<file path="src/rtl/alu_pkg.sv">
// alu_pkg: shared types for the multi-cycle execute ALU.
//   alu_op_e : opcode encoding presented on the 4-bit op port; codes above
//              OP_MUL are illegal.
//   state_e  : control FSM states of alu_mc.
// Enum literals carry OP_/ST_ prefixes because MUL is both an opcode and a
// state name, and both enums share this package's scope.
package alu_pkg;

    typedef enum logic [3:0] {
        OP_ADD  = 4'd0,
        OP_SUB  = 4'd1,
        OP_XOR  = 4'd2,
        OP_ANDN = 4'd3,
        OP_SLL  = 4'd4,
        OP_SRL  = 4'd5,
        OP_ROL  = 4'd6,
        OP_ROR  = 4'd7,
        OP_BTR  = 4'd8,
        OP_MUL  = 4'd9
    } alu_op_e;

    typedef enum logic [1:0] {
        ST_IDLE = 2'd0,
        ST_MUL  = 2'd1,
        ST_HOLD = 2'd2
    } state_e;

endpackage

</file>
<file path="src/rtl/alu_mc_comb.sv">
// alu_comb: combinational single-cycle operations and their flags.
// Ports:
//   op      in   4      opcode (alu_op_e encoding)
//   a, b    in   WIDTH  operands; b[SHAMT_W-1:0] is the shift/rotate amount
//   res     out  WIDTH  result (0 for MUL and for illegal codes)
//   c       out  1      ADD carry-out / SUB no-borrow, else 0
//   v       out  1      signed overflow for ADD/SUB, else 0
//   illegal out  1      op is not an alu_op_e code
// MUL is legal here but produces 0; the iterative engine in alu_mc owns it.
module alu_comb
    import alu_pkg::*;
#(
    parameter int WIDTH   = 16,
    parameter int SHAMT_W = $clog2(WIDTH)
) (
    input  logic [3:0]       op,
    input  logic [WIDTH-1:0] a,
    input  logic [WIDTH-1:0] b,
    output logic [WIDTH-1:0] res,
    output logic             c,
    output logic             v,
    output logic             illegal
);

    logic [SHAMT_W-1:0]   sh;
    logic [WIDTH:0]       sum;
    logic [WIDTH:0]       diff;
    logic [2*WIDTH-1:0]   rol_t;
    logic [2*WIDTH-1:0]   ror_t;
    logic [WIDTH-1:0]     btr;

    assign sh    = b[SHAMT_W-1:0];
    assign sum   = {1'b0, a} + {1'b0, b};
    // SUB is b - a; the extra top bit is the borrow.
    assign diff  = {1'b0, b} - {1'b0, a};
    // Rotates via a doubled copy of a: the wrapped bits fall into the kept half.
    assign rol_t = {a, a} << sh;
    assign ror_t = {a, a} >> sh;

    always_comb begin
        btr = '0;
        for (int i = 0; i < WIDTH; i++) begin
            btr[i] = a[WIDTH-1-i];
        end
    end

    always_comb begin
        res     = '0;
        c       = 1'b0;
        v       = 1'b0;
        illegal = 1'b0;
        case (op)
            OP_ADD: begin
                res = sum[WIDTH-1:0];
                c   = sum[WIDTH];
                v   = (a[WIDTH-1] == b[WIDTH-1]) && (sum[WIDTH-1] != a[WIDTH-1]);
            end
            OP_SUB: begin
                res = diff[WIDTH-1:0];
                c   = ~diff[WIDTH];
                v   = (b[WIDTH-1] != a[WIDTH-1]) && (diff[WIDTH-1] != b[WIDTH-1]);
            end
            OP_XOR:  res = a ^ b;
            OP_ANDN: res = a & ~b;
            OP_SLL:  res = a << sh;
            OP_SRL:  res = a >> sh;
            OP_ROL:  res = rol_t[2*WIDTH-1:WIDTH];
            OP_ROR:  res = ror_t[WIDTH-1:0];
            OP_BTR:  res = btr;
            OP_MUL:  res = '0;
            default: illegal = 1'b1;
        endcase
    end

endmodule

</file>
<file path="src/rtl/alu_mc.sv">
// alu_mc: multi-cycle execute ALU between decode and writeback.
// Ports:
//   clk, rst_n           clock (rising edge), asynchronous active-low reset
//   in_valid, in_ready   operation handshake from decode
//   op, a_in, b_in       opcode and operands, sampled only on accept
//   out_valid, out_ready result handshake to writeback
//   result               registered result
//   flag_z/flag_c/flag_v registered flags, updated with result
//   illegal              registered: accepted op was not a legal code
//
// Handshake: a transfer happens on a rising edge where valid & ready are both
// high; the producer holds valid and its payload stable until that edge, and
// ready may depend combinationally on the other side's ready (in_ready
// follows out_ready so a pop and a new accept can share one edge).
//
// Single-cycle ops write the result register on the accept edge. MUL runs a
// shift-add loop for WIDTH cycles in ST_MUL, then waits in ST_HOLD for the pop.
module alu_mc
    import alu_pkg::*;
#(
    parameter int WIDTH   = 16,
    parameter int SHAMT_W = $clog2(WIDTH)
) (
    input  logic             clk,
    input  logic             rst_n,
    input  logic             in_valid,
    output logic             in_ready,
    input  logic [3:0]       op,
    input  logic [WIDTH-1:0] a_in,
    input  logic [WIDTH-1:0] b_in,
    output logic             out_valid,
    input  logic             out_ready,
    output logic [WIDTH-1:0] result,
    output logic             flag_z,
    output logic             flag_c,
    output logic             flag_v,
    output logic             illegal
);

    localparam int CNT_W = $clog2(WIDTH) + 1;

    state_e             state, state_nxt;
    logic [WIDTH-1:0]   mcand, mcand_nxt;
    logic [WIDTH-1:0]   mplier, mplier_nxt;
    logic [WIDTH-1:0]   acc, acc_nxt;
    logic [CNT_W-1:0]   cnt, cnt_nxt;
    logic [WIDTH-1:0]   result_nxt;
    logic               z_nxt, c_nxt, v_nxt, ill_nxt, ov_nxt;
    logic [WIDTH-1:0]   acc_step;

    logic [WIDTH-1:0]   comb_res;
    logic               comb_c, comb_v, comb_ill;
    logic               accept, pop;

    alu_comb #(.WIDTH(WIDTH), .SHAMT_W(SHAMT_W)) u_comb (
        .op      (op),
        .a       (a_in),
        .b       (b_in),
        .res     (comb_res),
        .c       (comb_c),
        .v       (comb_v),
        .illegal (comb_ill)
    );

    assign in_ready = (state == ST_IDLE) && (!out_valid || out_ready);
    assign accept   = in_valid && in_ready;
    assign pop      = out_valid && out_ready;
    // Only the low WIDTH bits of the product are kept, so the multiplicand can
    // shift out the top without widening the accumulator.
    assign acc_step = acc + (mplier[0] ? mcand : '0);

    always_ff @(posedge clk or negedge rst_n) begin
        if (!rst_n) begin
            state     <= ST_IDLE;
            mcand     <= '0;
            mplier    <= '0;
            acc       <= '0;
            cnt       <= '0;
            result    <= '0;
            flag_z    <= 1'b0;
            flag_c    <= 1'b0;
            flag_v    <= 1'b0;
            illegal   <= 1'b0;
            out_valid <= 1'b0;
        end else begin
            state     <= state_nxt;
            mcand     <= mcand_nxt;
            mplier    <= mplier_nxt;
            acc       <= acc_nxt;
            cnt       <= cnt_nxt;
            result    <= result_nxt;
            flag_z    <= z_nxt;
            flag_c    <= c_nxt;
            flag_v    <= v_nxt;
            illegal   <= ill_nxt;
            out_valid <= ov_nxt;
        end
    end

    always_comb begin
        state_nxt  = state;
        mcand_nxt  = mcand;
        mplier_nxt = mplier;
        acc_nxt    = acc;
        cnt_nxt    = cnt;
        result_nxt = result;
        z_nxt      = flag_z;
        c_nxt      = flag_c;
        v_nxt      = flag_v;
        ill_nxt    = illegal;
        ov_nxt     = out_valid;
        case (state)
            ST_IDLE: begin
                if (pop) ov_nxt = 1'b0;
                if (accept) begin
                    if (op == OP_MUL) begin
                        mcand_nxt  = a_in;
                        mplier_nxt = b_in;
                        acc_nxt    = '0;
                        cnt_nxt    = CNT_W'(WIDTH);
                        state_nxt  = ST_MUL;
                    end else begin
                        // A pop on this same edge is overridden: new result valid.
                        result_nxt = comb_res;
                        z_nxt      = (comb_res == '0);
                        c_nxt      = comb_c;
                        v_nxt      = comb_v;
                        ill_nxt    = comb_ill;
                        ov_nxt     = 1'b1;
                    end
                end
            end
            ST_MUL: begin
                acc_nxt    = acc_step;
                mcand_nxt  = mcand << 1;
                mplier_nxt = mplier >> 1;
                cnt_nxt    = cnt - 1'b1;
                if (cnt == CNT_W'(1)) begin
                    result_nxt = acc_step;
                    z_nxt      = (acc_step == '0);
                    c_nxt      = 1'b0;
                    v_nxt      = 1'b0;
                    ill_nxt    = 1'b0;
                    ov_nxt     = 1'b1;
                    state_nxt  = ST_HOLD;
                end
            end
            ST_HOLD: begin
                if (out_ready) begin
                    ov_nxt    = 1'b0;
                    state_nxt = ST_IDLE;
                end
            end
            default: state_nxt = ST_IDLE;
        endcase
    end

endmodule
</file>
<file path="config.mk">
export PLATFORM = asap7
export DESIGN_NAME = alu_mc
export DESIGN_NICKNAME = d
export VERILOG_FILES = /design/src/rtl/alu_pkg.sv /design/src/rtl/alu_mc_comb.sv /design/src/rtl/alu_mc.sv
export SDC_FILE = /design/constraint.sdc
export NUM_CORES = 1
export LEC_CHECK = 0
export ABC_AREA = 1
export BUFFER_PORTS_ARGS = -buffer_cell BUFx4_ASAP7_75t_R
export CORE_AREA = 2.5 2.5 18.4 18.6
export CORNER = TC
export CTS_BUF_LIST = BUFx4_ASAP7_75t_R
export DETAILED_ROUTE_END_ITERATION = 6
export DIE_AREA = 0 0 20.9 21.1
export HOLD_SLACK_MARGIN = 5.0
export PLACE_DENSITY = 0.93
export SYNTH_ARGS = -nofsm -noshare
export SYNTH_HDL_FRONTEND = slang
export SYNTH_SLANG_ARGS = --single-unit
</file>
<file path="constraint.sdc">
# times in ps, capacitances in fF
create_clock -name clk -period 450 [get_ports clk]
set_clock_uncertainty 5 [all_clocks]
set_input_delay 45 -clock clk [delete_from_list [all_inputs] [get_ports clk]]
set_output_delay 45 -clock clk [all_outputs]
set_load 0.5 [all_outputs]
</file>
-- Word level (Yosys, flattened, before mapping)
Index checks and enable logic that the tools add are counted.
- logic and storage cells: 108
- bits in registers: 76
- input port bits: 40
- output and inout bits: 22
- shift-type cells: 4
- $add $sub $neg: 4
- reduce and logical (&&, ||, !) cells: 18
- bitwise logic cells: 4
- eq/ne operators: 21
- mux-type cells: 46
- operator list (kind ; number):
    $mux 16 ; 10
    $pmux 16 s9 ; 1
    $pmux 16 s2 ; 4
    $logic_not 16->1 ; 2
    $shl 32x4->32 ; 1
    $shr 32x4->16 ; 1
    $add 16x16->17 ; 1
    $sub 16x16->17 ; 1
    $add 16x16->16 ; 1
    $and 16x16->16 ; 1
    $eq 4x3->1 const B ; 4
    $mux 1 ; 16
    $not 16->16 ; 1
    $shl 16x4->16 ; 1
    $shr 16x4->16 ; 1
    $xor 16x16->16 ; 1
    $pmux 1 s2 ; 6
    $mux 5 ; 2
    $pmux 5 s2 ; 1
    $reduce_or 10->1 ; 1
    $eq 4x2->1 const B ; 2
    $eq 4x4->1 const B ; 2
    $mux 2 ; 4
    $ne 2x2->1 const B ; 4
    20 further kinds ; 28

-- Depth between registers and ports, before layout
Gate-level depths: netlist of run 1.
- depth after elaboration: 7
- depth in mapped cells: 17
- mapped depth without buffers: 16

-- By module
From an unflattened synthesis of run 1, not the netlist that was laid out.
- cell total of the unflattened synthesis: 1411
- area total of the unflattened synthesis: 159.928 sq um
- by module, submodules not included (module ; cells an instance ; instances ; area an instance (sq um) ; sequential area each (sq um)):
    alu_comb ; 851 ; 1 ; 83.879 ; 0.000
    alu_mc ; 560 ; 1 ; 76.049 ; 28.810

-- Worst setup path after synthesis of run 1
OpenSTA, ideal clock, no wires.
- path type: input to register
- from: in b_in[2]
- to: reg flag_z
- stages on the path: 15
- arrival: 383.7 ps
- slack: 37.7 ps
- setup time: 23.6 ps
- path buffers: 3
- data required time: 421.4 ps
- cells stage by stage: BUFx3 INVx2 BUFx3 BUFx3 FAx1 INVx1 OAI21x1 NAND3x1 NAND3x1 AOI21x1 NOR3x1 NAND2x1 NOR3x1 AOI21x1 AOI21x1
- word-level cells in the longest chain between the ends: 7
- elaborated cells between the ends (all ways): 14
- those cells by class: add/sub (2); shift (4); mux (4); bitwise (3); reduce/logical (1)
- RTL lines (element ; line ; text):
    start: declaration ; alu_mc.sv:30 ; input logic [WIDTH-1:0] b_in,
    branches (longest 2 deep; another with $sub 16x16->17) ; -- ;
    $pmux 16 s9 * ; alu_mc_comb.sv:52 ; case (op)
    $logic_not 16->1 * ; alu_mc.sv:125 ; z_nxt = (comb_res == '0);
    $mux 1 * ; alu_mc.sv:116 ; if (op == OP_MUL) begin
    $mux 1 * ; alu_mc.sv:115 ; if (accept) begin
    $pmux 1 s2 * ; alu_mc.sv:112 ; case (state)
    end signal: assignment ; alu_mc.sv:92 ; flag_z <= z_nxt;
    end: declaration ; alu_mc.sv:34 ; output logic flag_z,
Every way passes the cells marked *. The select of a mux whose other input is x is not followed.
A chain may end at the register's enable or synchronous reset.

-- Worst setup path in the final report of run 1
- from: reg mplier[0]
- to: reg flag_z
- word-level cells in the longest chain between the ends: 5
- RTL lines (element ; line ; text):
    start: declaration ; alu_mc.sv:44 ; logic [WIDTH-1:0] mplier, mplier_nxt;
    start signal: assignment ; alu_mc.sv:88 ; mplier <= mplier_nxt;
    $mux 16 ; alu_mc.sv:70 ; assign acc_step = acc + (mplier[0] ? mcand : '0);
    $add 16x16->16 ; alu_mc.sv:70 ;
    $logic_not 16->1 ; alu_mc.sv:140 ; z_nxt = (acc_step == '0);
    $mux 1 ; alu_mc.sv:138 ; if (cnt == CNT_W'(1)) begin
    $pmux 1 s2 ; alu_mc.sv:112 ;
Every way passes these cells. The select of a mux whose other input is x is not followed.

==> metrics.yaml, run 1 <==
setup.worst_path.class: "flip-flop to flip-flop"
maximum_number_of_pins_on_one_net_before_global_route_repair: 77
grt_pass1_wl_um: 6380
mappedNetlistArea_sq_um: 159
clkSlewWorstSetupHoldPaths_ps: 26
post-cts-setup-buffer-count: 0
initialDrtViolationCount: 267
r2r_setup_slack_ps: 26
post_route_cells_drive_above_1_share_pct: 19.0
antenna_cells_inserted: 0
numClockSinks: 76
htree_levels: 3
die_width_um: 20.9
finalWirelength_um: 4160
result_of_the_run: "complete, no violations"
start_kind: "flip-flop"
finalSetupViolCount: 0
rows: 58
grt_pass1_vias: 11800
p_leak_nw: 122
boundary_pin_count: 62
floorplan.die.height_um: 21.1
tritoncts_clock_tree: "built"
holdCritPathClass: "primary input to asynchronous set/reset pin"
timing.final.hold_violations: 0
grt_setup_unrepaired: "no"
worstPathRequired_ps: 490
tns_ps: 0
fmax_mhz: 2360
overflow_after_grt: 0
beginning_of_the_worst_register_to_register_path: "mplier[0]$_DFFE_PN0P_"
timing.critical_path.fanout_max: 22
pwr_density_cell_nw_per_um2: 10700
crit_start: "mplier[0]$_DFFE_PN0P_"
period_utilisation_layout_pct: 94.3
netlist_instances: 1406
yosysUniqueCellTypes: 44
r2r_cells: 15
layout-area-overhead-vs-synth_pct: 6.56
dp.final_hpwl_um: 3440
asyncSetResetFlopFracSynth_pct: 100
cts-root-to-sink-buffers: 2
cts-buffers-inserted: 9
m4WireLength_um: 724
critical_register_to_register_path_endpoint: "flag_z$_DFFE_PN0P_"
worst_setup_path_end_kind: "flip-flop"
cp-endpoint: "flag_z$_DFFE_PN0P_"
number_of_nets_in_the_final_layout: 1554
postSynthRegisterBits: 76
yosysWarningCount: 1
synth_ff_type: "DFFASRHQNx1_ASAP7_75t_R"
groute.usage.overall_pct: 11.0
floorplan.core_area_sq_um: 248
slew-limit-headroom_pct: 40.0
routed-via-count: 13200
route.layer.m2.wl_um: 1150
buffer_ports.inserted: 61
max_cap_viol_count: 0
routed_antenna_nets: 0
wire_per_inst_um: 2.55
die_area_sq_um: 441
maxSlewViolCount: 0
detail_route.vias_per_cell: 8.12
place_congestion: 0.706
ir_worst_vdd_mv: 8.05
starting_density_pct: 64.0
post_cts_hold_buffer_count: 0
cts-root-buf: "BUFx4_ASAP7_75t_R"
drt_pre_antenna_iters: 4
finalCriticalPeriod_ps: 424
cts-resized-gates: 0
top_layer: "M7"
synth_seq_area_share_pct: 18.2
drt_drc_violations_left: 0
final_core_util_pct: 68.2
clkLatencyLatePin_ps: 65
crit_arrival_ps: 465
dr_wl_m3_um: 2100
syn-mean-instance-area_sq_um: 0.113
worst-slew-pin-transition_ps: 192
kinds of logic after synthesis:
logic type	synth area share, %
adder cells (fa/ha/maj)	1.18
XOR/XNOR	2.34
AO/OA/AOI/OAI	36.9
buffers and inverters	9.84
other	0.0276
AND/OR/NAND/NOR	31.6
flip-flops	18.2
routing by layer:
| metal | vias to the layer above | track usage [%] |
|---|---|---|
| M7 | - | 0.151 |
| M6 | 2 | 0 |
| M5 | 12 | 2.89 |
| M4 | 133 | 3.10 |
| M3 | 1282 | 23.2 |
| M2 | 6996 | 24.1 |
| M1 | 4819 | - |
cell usage in the layout, fill, tap and decap left out, types with 5 or more instances in the layout:
cell | Yosys | routed
INVx4_ASAP7_75t_R | 4 | 5
AO21x1_ASAP7_75t_R | 93 | 93
BUFx3_ASAP7_75t_R | 19 | 25
INVx1_ASAP7_75t_R | 159 | 159
AOI21x1_ASAP7_75t_R | 165 | 165
AND3x1_ASAP7_75t_R | 23 | 23
OR3x1_ASAP7_75t_R | 18 | 18
BUFx4_ASAP7_75t_R | 0 | 71
DFFASRHQNx1_ASAP7_75t_R | 76 | 76
NAND2x2_ASAP7_75t_R | 13 | 13
TIEHIx1_ASAP7_75t_R | 1 | 76
NAND2x1_ASAP7_75t_R | 195 | 195
AO32x1_ASAP7_75t_R | 37 | 37
OAI22x1_ASAP7_75t_R | 12 | 12
OA21x2_ASAP7_75t_R | 42 | 42
XOR2x2_ASAP7_75t_R | 18 | 18
NOR2x1_ASAP7_75t_R | 153 | 153
INVx2_ASAP7_75t_R | 17 | 19
NOR2x2_ASAP7_75t_R | 10 | 10
NAND3x1_ASAP7_75t_R | 28 | 28
AND2x2_ASAP7_75t_R | 50 | 50
INVx3_ASAP7_75t_R | 4 | 5
AOI22x1_ASAP7_75t_R | 11 | 11
OA211x2_ASAP7_75t_R | 6 | 6
MAJx2_ASAP7_75t_R | 8 | 8
OAI21x1_ASAP7_75t_R | 148 | 148
NOR3x1_ASAP7_75t_R | 21 | 21
BUFx6f_ASAP7_75t_R | 13 | 5
worst max-delay path: stages, from the launching register on:
cell and delay (ps):
DFFASRHQNx1_ASAP7_75t_R 58, BUFx3_ASAP7_75t_R 28, BUFx6f_ASAP7_75t_R 30, OR3x1_ASAP7_75t_R 43, NAND2x1_ASAP7_75t_R 25, INVx1_ASAP7_75t_R 31, NAND2x1_ASAP7_75t_R 30, OAI21x1_ASAP7_75t_R 17
INVx1_ASAP7_75t_R 20, NAND2x1_ASAP7_75t_R 13, OAI21x1_ASAP7_75t_R 16, AND2x2_ASAP7_75t_R 28, OAI21x1_ASAP7_75t_R 12, NOR3x1_ASAP7_75t_R 18, AOI21x1_ASAP7_75t_R 12, AOI21x1_ASAP7_75t_R 12
synth_stat cells, types with 11 or more instances:
cell,number,area share [%]
AND3x1_ASAP7_75t_R,23,1.3
OAI22x1_ASAP7_75t_R,12,1.1
BUFx3_ASAP7_75t_R,19,1.0
AOI21x1_ASAP7_75t_R,165,12
OAI21x1_ASAP7_75t_R,148,11
XOR2x2_ASAP7_75t_R,18,1.8
NAND2x1_ASAP7_75t_R,195,11
INVx2_ASAP7_75t_R,17,0.63
AND2x2_ASAP7_75t_R,50,2.8
AOI22x1_ASAP7_75t_R,11,1.0
NOR3x1_ASAP7_75t_R,21,2.1
AO21x1_ASAP7_75t_R,93,5.1
DFFASRHQNx1_ASAP7_75t_R,76,18
NAND2x2_ASAP7_75t_R,13,1.2
INVx1_ASAP7_75t_R,159,4.4
OA21x2_ASAP7_75t_R,42,2.7
NAND3x1_ASAP7_75t_R,28,2.8
BUFx2_ASAP7_75t_R,36,1.7
NOR2x1_ASAP7_75t_R,153,8.4
OR3x1_ASAP7_75t_R,18,0.99
BUFx6f_ASAP7_75t_R,13,1.2
AO32x1_ASAP7_75t_R,37,2.7
registers in the layout (all words and copies together), names as in the netlist:
register	count
illegal	1
mcand	16
mplier	16
result	16
flag_z	1
acc	16
flag_c	1
out_valid	1
state	2
flag_v	1
cnt	5
worst min-delay path by stage:
stage / slack (ps) / depth (start not counted) / to
finish: 0.5 / 1 / out_valid$_DFFE_PN0P_
global route: 7 / 3 / state[1]$_DFFE_PN0P_
CTS: 9 / 3 / state[1]$_DFFE_PN0P_
detailed placement: 51 / 1 / mplier[14]$_DFFE_PN0P_
global placement: 52 / 1 / mplier[2]$_DFFE_PN0P_
floorplan: 19 / 0 / acc[0]$_DFFE_PN0P_
where the power goes:
group	leakage, nW	switching (W)	internal (W)	total, W
combinational	107	0.000763	0.000518	0.00128
sequential	13.4	0.0000753	0.000325	0.000400
clock	1.73	0.0000753	0.0000458	0.000121
layout make-up:
type | count | area [sq um]
multi-input cells | 1071 | 114
fillers | 1240 | 78.8
flip-flops and latches | 76 | 28.8
repair buffers | 91 | 9.14
inverters | 185 | 8.69
well taps | 116 | 3.38
tie cells | 76 | 3.32
clock buffers | 10 | 1.02
clock inverters | 6 | 0.481
metrics by stage:
stage	hold slack [ps]	area, sq um	power [W]	std cells	setup slack [ps]
2_1_floorplan	18.8	162	0.00149	1481	37.7
3_3_place_gp	51.6	167	0.00164	1613	25.9
3_5_place_dp	51.4	167	0.00167	1613	16.2
4_1_cts	9.35	169	0.00179	1629	16.0
5_1_grt	7.24	169	0.00186	1631	8.28
6_report	0.492	169	0.00180	1631	25.6
No activity file was read; power rests on OpenSTA's default activity.
==> run 2, diff against run 1 <==
CORE_AREA = 2.5 2.5 25.6 25.8   (was 2.5 2.5 18.4 18.6)
DIE_AREA = 0 0 28.1 28.3   (was 0 0 20.9 21.1)
PLACE_DENSITY = 0.56   (was 0.93)
TNS_END_PERCENT = 100   (was default)
==> run 2 against run 1 <==
Combinational power about the same. Highest routed layer is now M5. Critical endpoint unchanged. Total power up 0.87%. Sequential share of layout area down 0.35 points. Via count up 0.25%.
==> metrics.yaml, run 2 (synthesis gave the netlist of run 1 again) <==
result_of_the_run: "complete, no violations"
slew-limit-headroom_pct: 21.1  # -19 points
die_width_um: 28.1  # +34%
cts-root-to-sink-buffers: 2  # unchanged
detail_route.vias_per_cell: 7.80  # -4.0%
grt_setup_unrepaired: "no"
finalSetupViolCount: 0  # unchanged
setup.worst_path.class: "flip-flop to flip-flop"
drt_pre_antenna_iters: 4  # unchanged
p_leak_nw: 125  # +2.2%
worst_setup_path_end_kind: "flip-flop"
register_area_sq_um: 28.8  # unchanged
wire_per_inst_um: 2.81  # +10%
period_utilisation_layout_pct: 94.0  # -0.32 points
finalWirelength_um: 4790  # +15%
whs_ps: 5.20  # +4.71 ps
clkLatencyLatePin_ps: 68  # +3 ps
final_cell_mix: "NAND2x1_ASAP7_75t_R, AOI21x1_ASAP7_75t_R, INVx1_ASAP7_75t_R"
crit_arrival_ps: 464  # about the same
overflow_after_grt: 0  # unchanged
post_layout_nonfiller_instances: 1703  # +4.4%
groute.usage.overall_pct: 7.07  # -4.0 points
antenna_cells_inserted: 0  # unchanged
routed_antenna_nets: 0  # unchanged
worst-slew-pin-transition_ps: 253  # +60.6 ps
pwr_density_cell_nw_per_um2: 10500  # -1.2%
layout-area-overhead-vs-synth_pct: 8.79
cts-root-buf: "BUFx4_ASAP7_75t_R"
tritoncts_clock_tree: "built"
fmax_mhz: 2360  # +0.34%
cp_cell_instances: "BUFx6f -> OR3x1 -> NAND2x1 -> INVx1 -> NAND2x1 -> OAI21x1 -> INVx1 -> NAND2x1 -> OAI21x1 -> AND2x2 -> OAI21x1 -> NOR3x1 -> AOI21x1 -> AOI21x1"
clkSlewWorstSetupHoldPaths_ps: 28  # +3 ps
tns_ps: 0  # unchanged
crit_path_top_delay_cell: "DFFASRHQNx1_ASAP7_75t_R"
fill_cells: 2600  # +110%
start_kind: "flip-flop"
holdCritPathClass: "primary input to asynchronous set/reset pin"
multi_input_gate_area_sq_um: 114  # unchanged
drt_drc_violations_left: 0  # unchanged
cts-buffers-inserted: 9  # unchanged
grt_pass1_wl_um: 6980  # +9.5%
worstPathRequired_ps: 491  # about the same
number_of_nets_in_the_final_layout: 1572  # +1.2%
crit_family: "simple AND/OR/NAND/NOR gates"
ir_worst_vdd_mv: 3.56  # -56%
buffer_ports.inserted: 61  # unchanged
timing.final.hold_violations: 0  # unchanged
timing.critical_path.fanout_max: 22  # unchanged
finalCriticalPeriod_ps: 423  # -1.43 ps
max_cap_viol_count: 0  # unchanged
floorplan.die.height_um: 28.3  # +34%
boundary_pin_count: 62  # unchanged
critPathBufInv: 3  # -1
die_area_sq_um: 795  # +80%
dp_cells: 1679  # +4.1%
numClockSinks: 76  # unchanged
htree_levels: 3  # unchanged
final_core_util_pct: 32.6  # -36 points
post_route_cells_drive_above_1_share_pct: 20.0  # +0.95 points
dp.final_hpwl_um: 3970  # +16%
cpPeakStageDelay_ps: 77  # +19 ps
starting_density_pct: 30.0  # -34 points
initialDrtViolationCount: 217  # -19%
rows: 85  # +47%
place_congestion: 0.626  # -11%
maxSlewViolCount: 0  # unchanged
floorplan.core_area_sq_um: 529  # +110%
grt_pass1_vias: 11400  # -3.8%
layout.cells.most_common: "NAND2x1_ASAP7_75t_R"
maximum_number_of_pins_on_one_net_before_global_route_repair: 77  # unchanged
routed-via-count: 13300  # +0.25%
run 2: cell types whose count changed in the layout (fill, tap and decap cells not counted), sizes merged:
cell	before	now
BUF	101	118
CKINVDC	0	1
run 2: what timing repair did:
| action | CTS | global route |
|---|---|---|
| hold endpoints to repair | 7 | 4 |
| setup buffers | 0 | 3 |
| gates resized for setup | 0 | 0 |
| endpoints found under the setup margin | 0 | 1 |
| hold buffers | 1 | 4 |
run 2: metal layers:
metal  GRT usage (%)  routed length [um]  share of wire (%)
M2              16.7                1800                 38
M3              14.3                2330                 49
M4              2.10                 578                 12
M5              1.01                  85                1.8
M6                 0                   0                  0
M7                 0                   0                  0
run 2: stage by stage:
step	power, W	cell area, sq um	setup slack, ps
floorplan	0.00149	162	37.7
global placement	0.00168	170	8.82
detailed placement	0.00169	170	8.96
CTS	0.00181	172	16.7
global route	0.00190	172	11.4
finish	0.00182	172	27.0
run 2: worst paths after layout:
kind / to / slack (ps) / cells past startpoint / from
setup / recovery: flag_z$_DFFE_PN0P_ / 27 / 14 / mplier[0]$_DFFE_PN0P_
hold / removal: result[12]$_DFFE_PN0P_ / 5 / 2 / rst_n
setup reg to reg: flag_z$_DFFE_PN0P_ / 27 / 14 / mplier[0]$_DFFE_PN0P_
hold reg to reg: mplier[14]$_DFFE_PN0P_ / 50 / 1 / mplier[14]$_DFFE_PN0P_
max in group asynchronous: state[0]$_DFFE_PN0P_ / 357 / 2 / rst_n
min in group clk: mplier[11]$_DFFE_PN0P_ / 9 / 3 / b_in[11]
run 2: cell type report:
class	count	area share [%]
multi-input combinational	1071	66.1
sequential	76	16.7
timing repair buffer	109	6.24
inverter	185	5.04
tap	170	2.87
tie	76	1.93
clock inverter	7	0.541
clock buffer	9	0.533
run 2: report_power, final:
part	leakage (nW)	switching [W]	internal [W]
Sequential	13.4	0.0000782	0.000325
Combinational	109	0.000757	0.000527
Clock	1.98	0.0000853	0.0000457
Total	125	0.000920	0.000897
==> run 3, diff against run 2 <==
CORE_AREA = 1 1 24.1 24.3   (was 2.5 2.5 25.6 25.8)
DIE_AREA = 0 0 25.1 25.3   (was 0 0 28.1 28.3)
==> run 3 against run 2 <==
The run now ends with negative hold slack unresolved. Flip-flop and latch count stayed put. First-iteration DRC count is 17% higher. Global-route usage rose by 1.6 points. Largest power group unchanged.
==> metrics.yaml, run 3 (synthesis gave the netlist of run 1 again) <==
grt_pass1_vias: 11400  # +0.0088%
use_m4_pct: 1.75  # -0.35 points
buffer_ports.inserted: 61  # unchanged
dp.final_hpwl_um: 3940  # -0.82%
max_cap_viol_count: 0  # unchanged
htree_levels: 3  # unchanged
setup.worst_path.class: "flip-flop to flip-flop"
rows: 86  # +1.2%
routed_antenna_nets: 0  # unchanged
r2r_cells: 14  # unchanged
tritoncts_clock_tree: "built"
pwr_density_cell_nw_per_um2: 10500  # -0.17%
busiest_layer: "M2"
die_area_sq_um: 635  # -20%
number_of_nets_in_the_final_layout: 1569  # -0.19%
p_leak_nw: 123  # -0.92%
cts-root-to-sink-buffers: 2  # unchanged
layout.cells.most_common: "NAND2x1_ASAP7_75t_R"
grt_setup_unrepaired: "no"
beginning_of_the_worst_register_to_register_path: "mplier[0]$_DFFE_PN0P_"
maxSlewViolCount: 0  # unchanged
result_of_the_run: "complete, but fails checks"
grt.m2_usage_pct: 21.3  # +4.7 points
finalSetupViolCount: 0  # unchanged
place_congestion: 0.639  # +2.1%
boundary_pin_count: 62  # unchanged
starting_density_pct: 29.6  # -0.35 points
cp-endpoint: "flag_z$_DFFE_PN0P_"
post_route_cells_drive_above_1_share_pct: 19.8  # -0.16 points
cts-root-buf: "BUFx4_ASAP7_75t_R"
period_utilisation_layout_pct: 96.1  # +2.1 points
fin_area_sq_um: 172  # about the same
maximum_number_of_pins_on_one_net_before_global_route_repair: 77  # unchanged
drt_pre_antenna_iters: 4  # unchanged
worst_setup_path_end_kind: "flip-flop"
groute.usage.overall_pct: 8.72  # +1.6 points
start_kind: "flip-flop"
die_width_um: 25.1  # -11%
routed-via-count: 13200  # -0.90%
r2r_setup_slack_ps: 17  # -10 ps
total_power_consumption_of_the_routed_design_w: 0.00181  # -0.16%
crit_arrival_ps: 475  # +11 ps
cts-buffers-inserted: 9  # unchanged
whs_ps: -2.57  # -7.77 ps
critical_register_to_register_path_endpoint: "flag_z$_DFFE_PN0P_"
initialDrtViolationCount: 254  # +17%
antenna_cells_inserted: 0  # unchanged
grtUsagem3_pct: 18.0  # +3.7 points
floorplan.die.height_um: 25.3  # -11%
finalCriticalPeriod_ps: 433  # +9.59 ps
detail_route.vias_per_cell: 7.73  # -0.85%
wire_per_inst_um: 2.76  # -1.8%
worst-slew-pin-transition_ps: 268  # +15.9 ps
tns_ps: 0  # unchanged
timing.critical_path.fanout_max: 25  # +14%
layout-area-overhead-vs-synth_pct: 8.80  # about the same
ir_worst_vdd_mv: 3.47  # -2.5%
drt_drc_violations_left: 0  # unchanged
placed_cell_area_sq_um: 170  # about the same
holdCritPathClass: "primary input to asynchronous set/reset pin"
violations: "negative hold slack"
worstPathRequired_ps: 492  # about the same
finalWirelength_um: 4700  # -1.8%
clkSlewWorstSetupHoldPaths_ps: 32  # +3 ps
slew-limit-headroom_pct: 16.1  # -5.0 points
overflow_after_grt: 0  # unchanged
grt_pass1_wl_um: 6830  # -2.2%
fmax_mhz: 2310  # -2.2%
numClockSinks: 76  # unchanged
crit_start: "mplier[0]$_DFFE_PN0P_"
clkLatencyLatePin_ps: 68  # about the same
floorplan.core_area_sq_um: 535  # +1.2%
final_cell_mix: "NAND2x1_ASAP7_75t_R, AOI21x1_ASAP7_75t_R, INVx1_ASAP7_75t_R"
timing.final.hold_violations: 4  # +4
## run 3: metrics by stage
stage | util, % | setup slack [ps] | std cells | hold WS [ps]
3_5_place_dp | 31.7 | 9.36 | 1682 | 52.0
6_report | 32.2 | 17.4 | 1702 | -2.57
3_3_place_gp | 31.7 | 11.9 | 1682 | 50.8
5_1_grt | 32.2 | 1.00 | 1702 | 5.34
4_1_cts | 32.2 | 12.2 | 1700 | 5.02
2_1_floorplan | - | 37.7 | 1481 | 18.8
## run 3: layout make-up
class / instances / area, sq um
Fill cell: 2584 / 363
Sequential cell: 76 / 28.8
Clock buffer: 9 / 0.919
Inverter: 185 / 8.69
Clock inverter: 7 / 1.40
Multi-Input combinational cell: 1071 / 114
Tap cell: 172 / 5.02
Timing Repair Buffer: 106 / 10.2
Tie cell: 76 / 3.32
## run 3: how the worst min path moves through the flow
| stage | startpoint | end | slack (ps) |
|---|---|---|---|
| floorplan | rst_n | acc[0]$_DFFE_PN0P_ | 19 |
| CTS | op[3] | illegal$_DFFE_PN0P_ | 5 |
| detailed placement | mplier[14]$_DFFE_PN0P_ | mplier[14]$_DFFE_PN0P_ | 52 |
| finish | rst_n | result[10]$_DFFE_PN0P_ | -3 |
| global route | b_in[9] | mplier[9]$_DFFE_PN0P_ | 5 |
| global placement | mplier[14]$_DFFE_PN0P_ | mplier[14]$_DFFE_PN0P_ | 51 |
## run 3: critical path, cell delays in order (launching register included)
cell                     delay (ps)
DFFASRHQNx1_ASAP7_75t_R          74
BUFx5_ASAP7_75t_R                47
OR3x1_ASAP7_75t_R                45
NAND2x1_ASAP7_75t_R              23
INVx1_ASAP7_75t_R                29
NAND2x1_ASAP7_75t_R              30
OAI21x1_ASAP7_75t_R              17
INVx1_ASAP7_75t_R                19
NAND2x1_ASAP7_75t_R              12
OAI21x1_ASAP7_75t_R              17
AND2x2_ASAP7_75t_R               29
OAI21x1_ASAP7_75t_R              13
NOR3x1_ASAP7_75t_R               19
AOI21x1_ASAP7_75t_R              12
AOI21x1_ASAP7_75t_R              12
## run 3: report_power, final
group	total, W	internal (W)	leakage [nW]	switching, W
logic	0.00127	0.000518	108	0.000755
registers	0.000403	0.000324	13.4	0.0000783
clock network	0.000138	0.0000477	2.11	0.0000906
total	0.00181	0.000890	123	0.000924
## run 3: routing by layer
layer | vias up | wire length, um
M1 | 4848 | -
M2 | 7468 | 1850
M3 | 781 | 2310
M4 | 60 | 476
M5 | 0 | 62
M6 | 0 | 0
M7 | - | 0
## run 3: what timing repair did
item | CTS | global route
setup buffers | 0 | 0
endpoints found under the setup margin | 0 | 1
endpoints found under the hold margin | 13 | 2
gates resized for setup | 0 | 3
hold buffers | 2 | 2
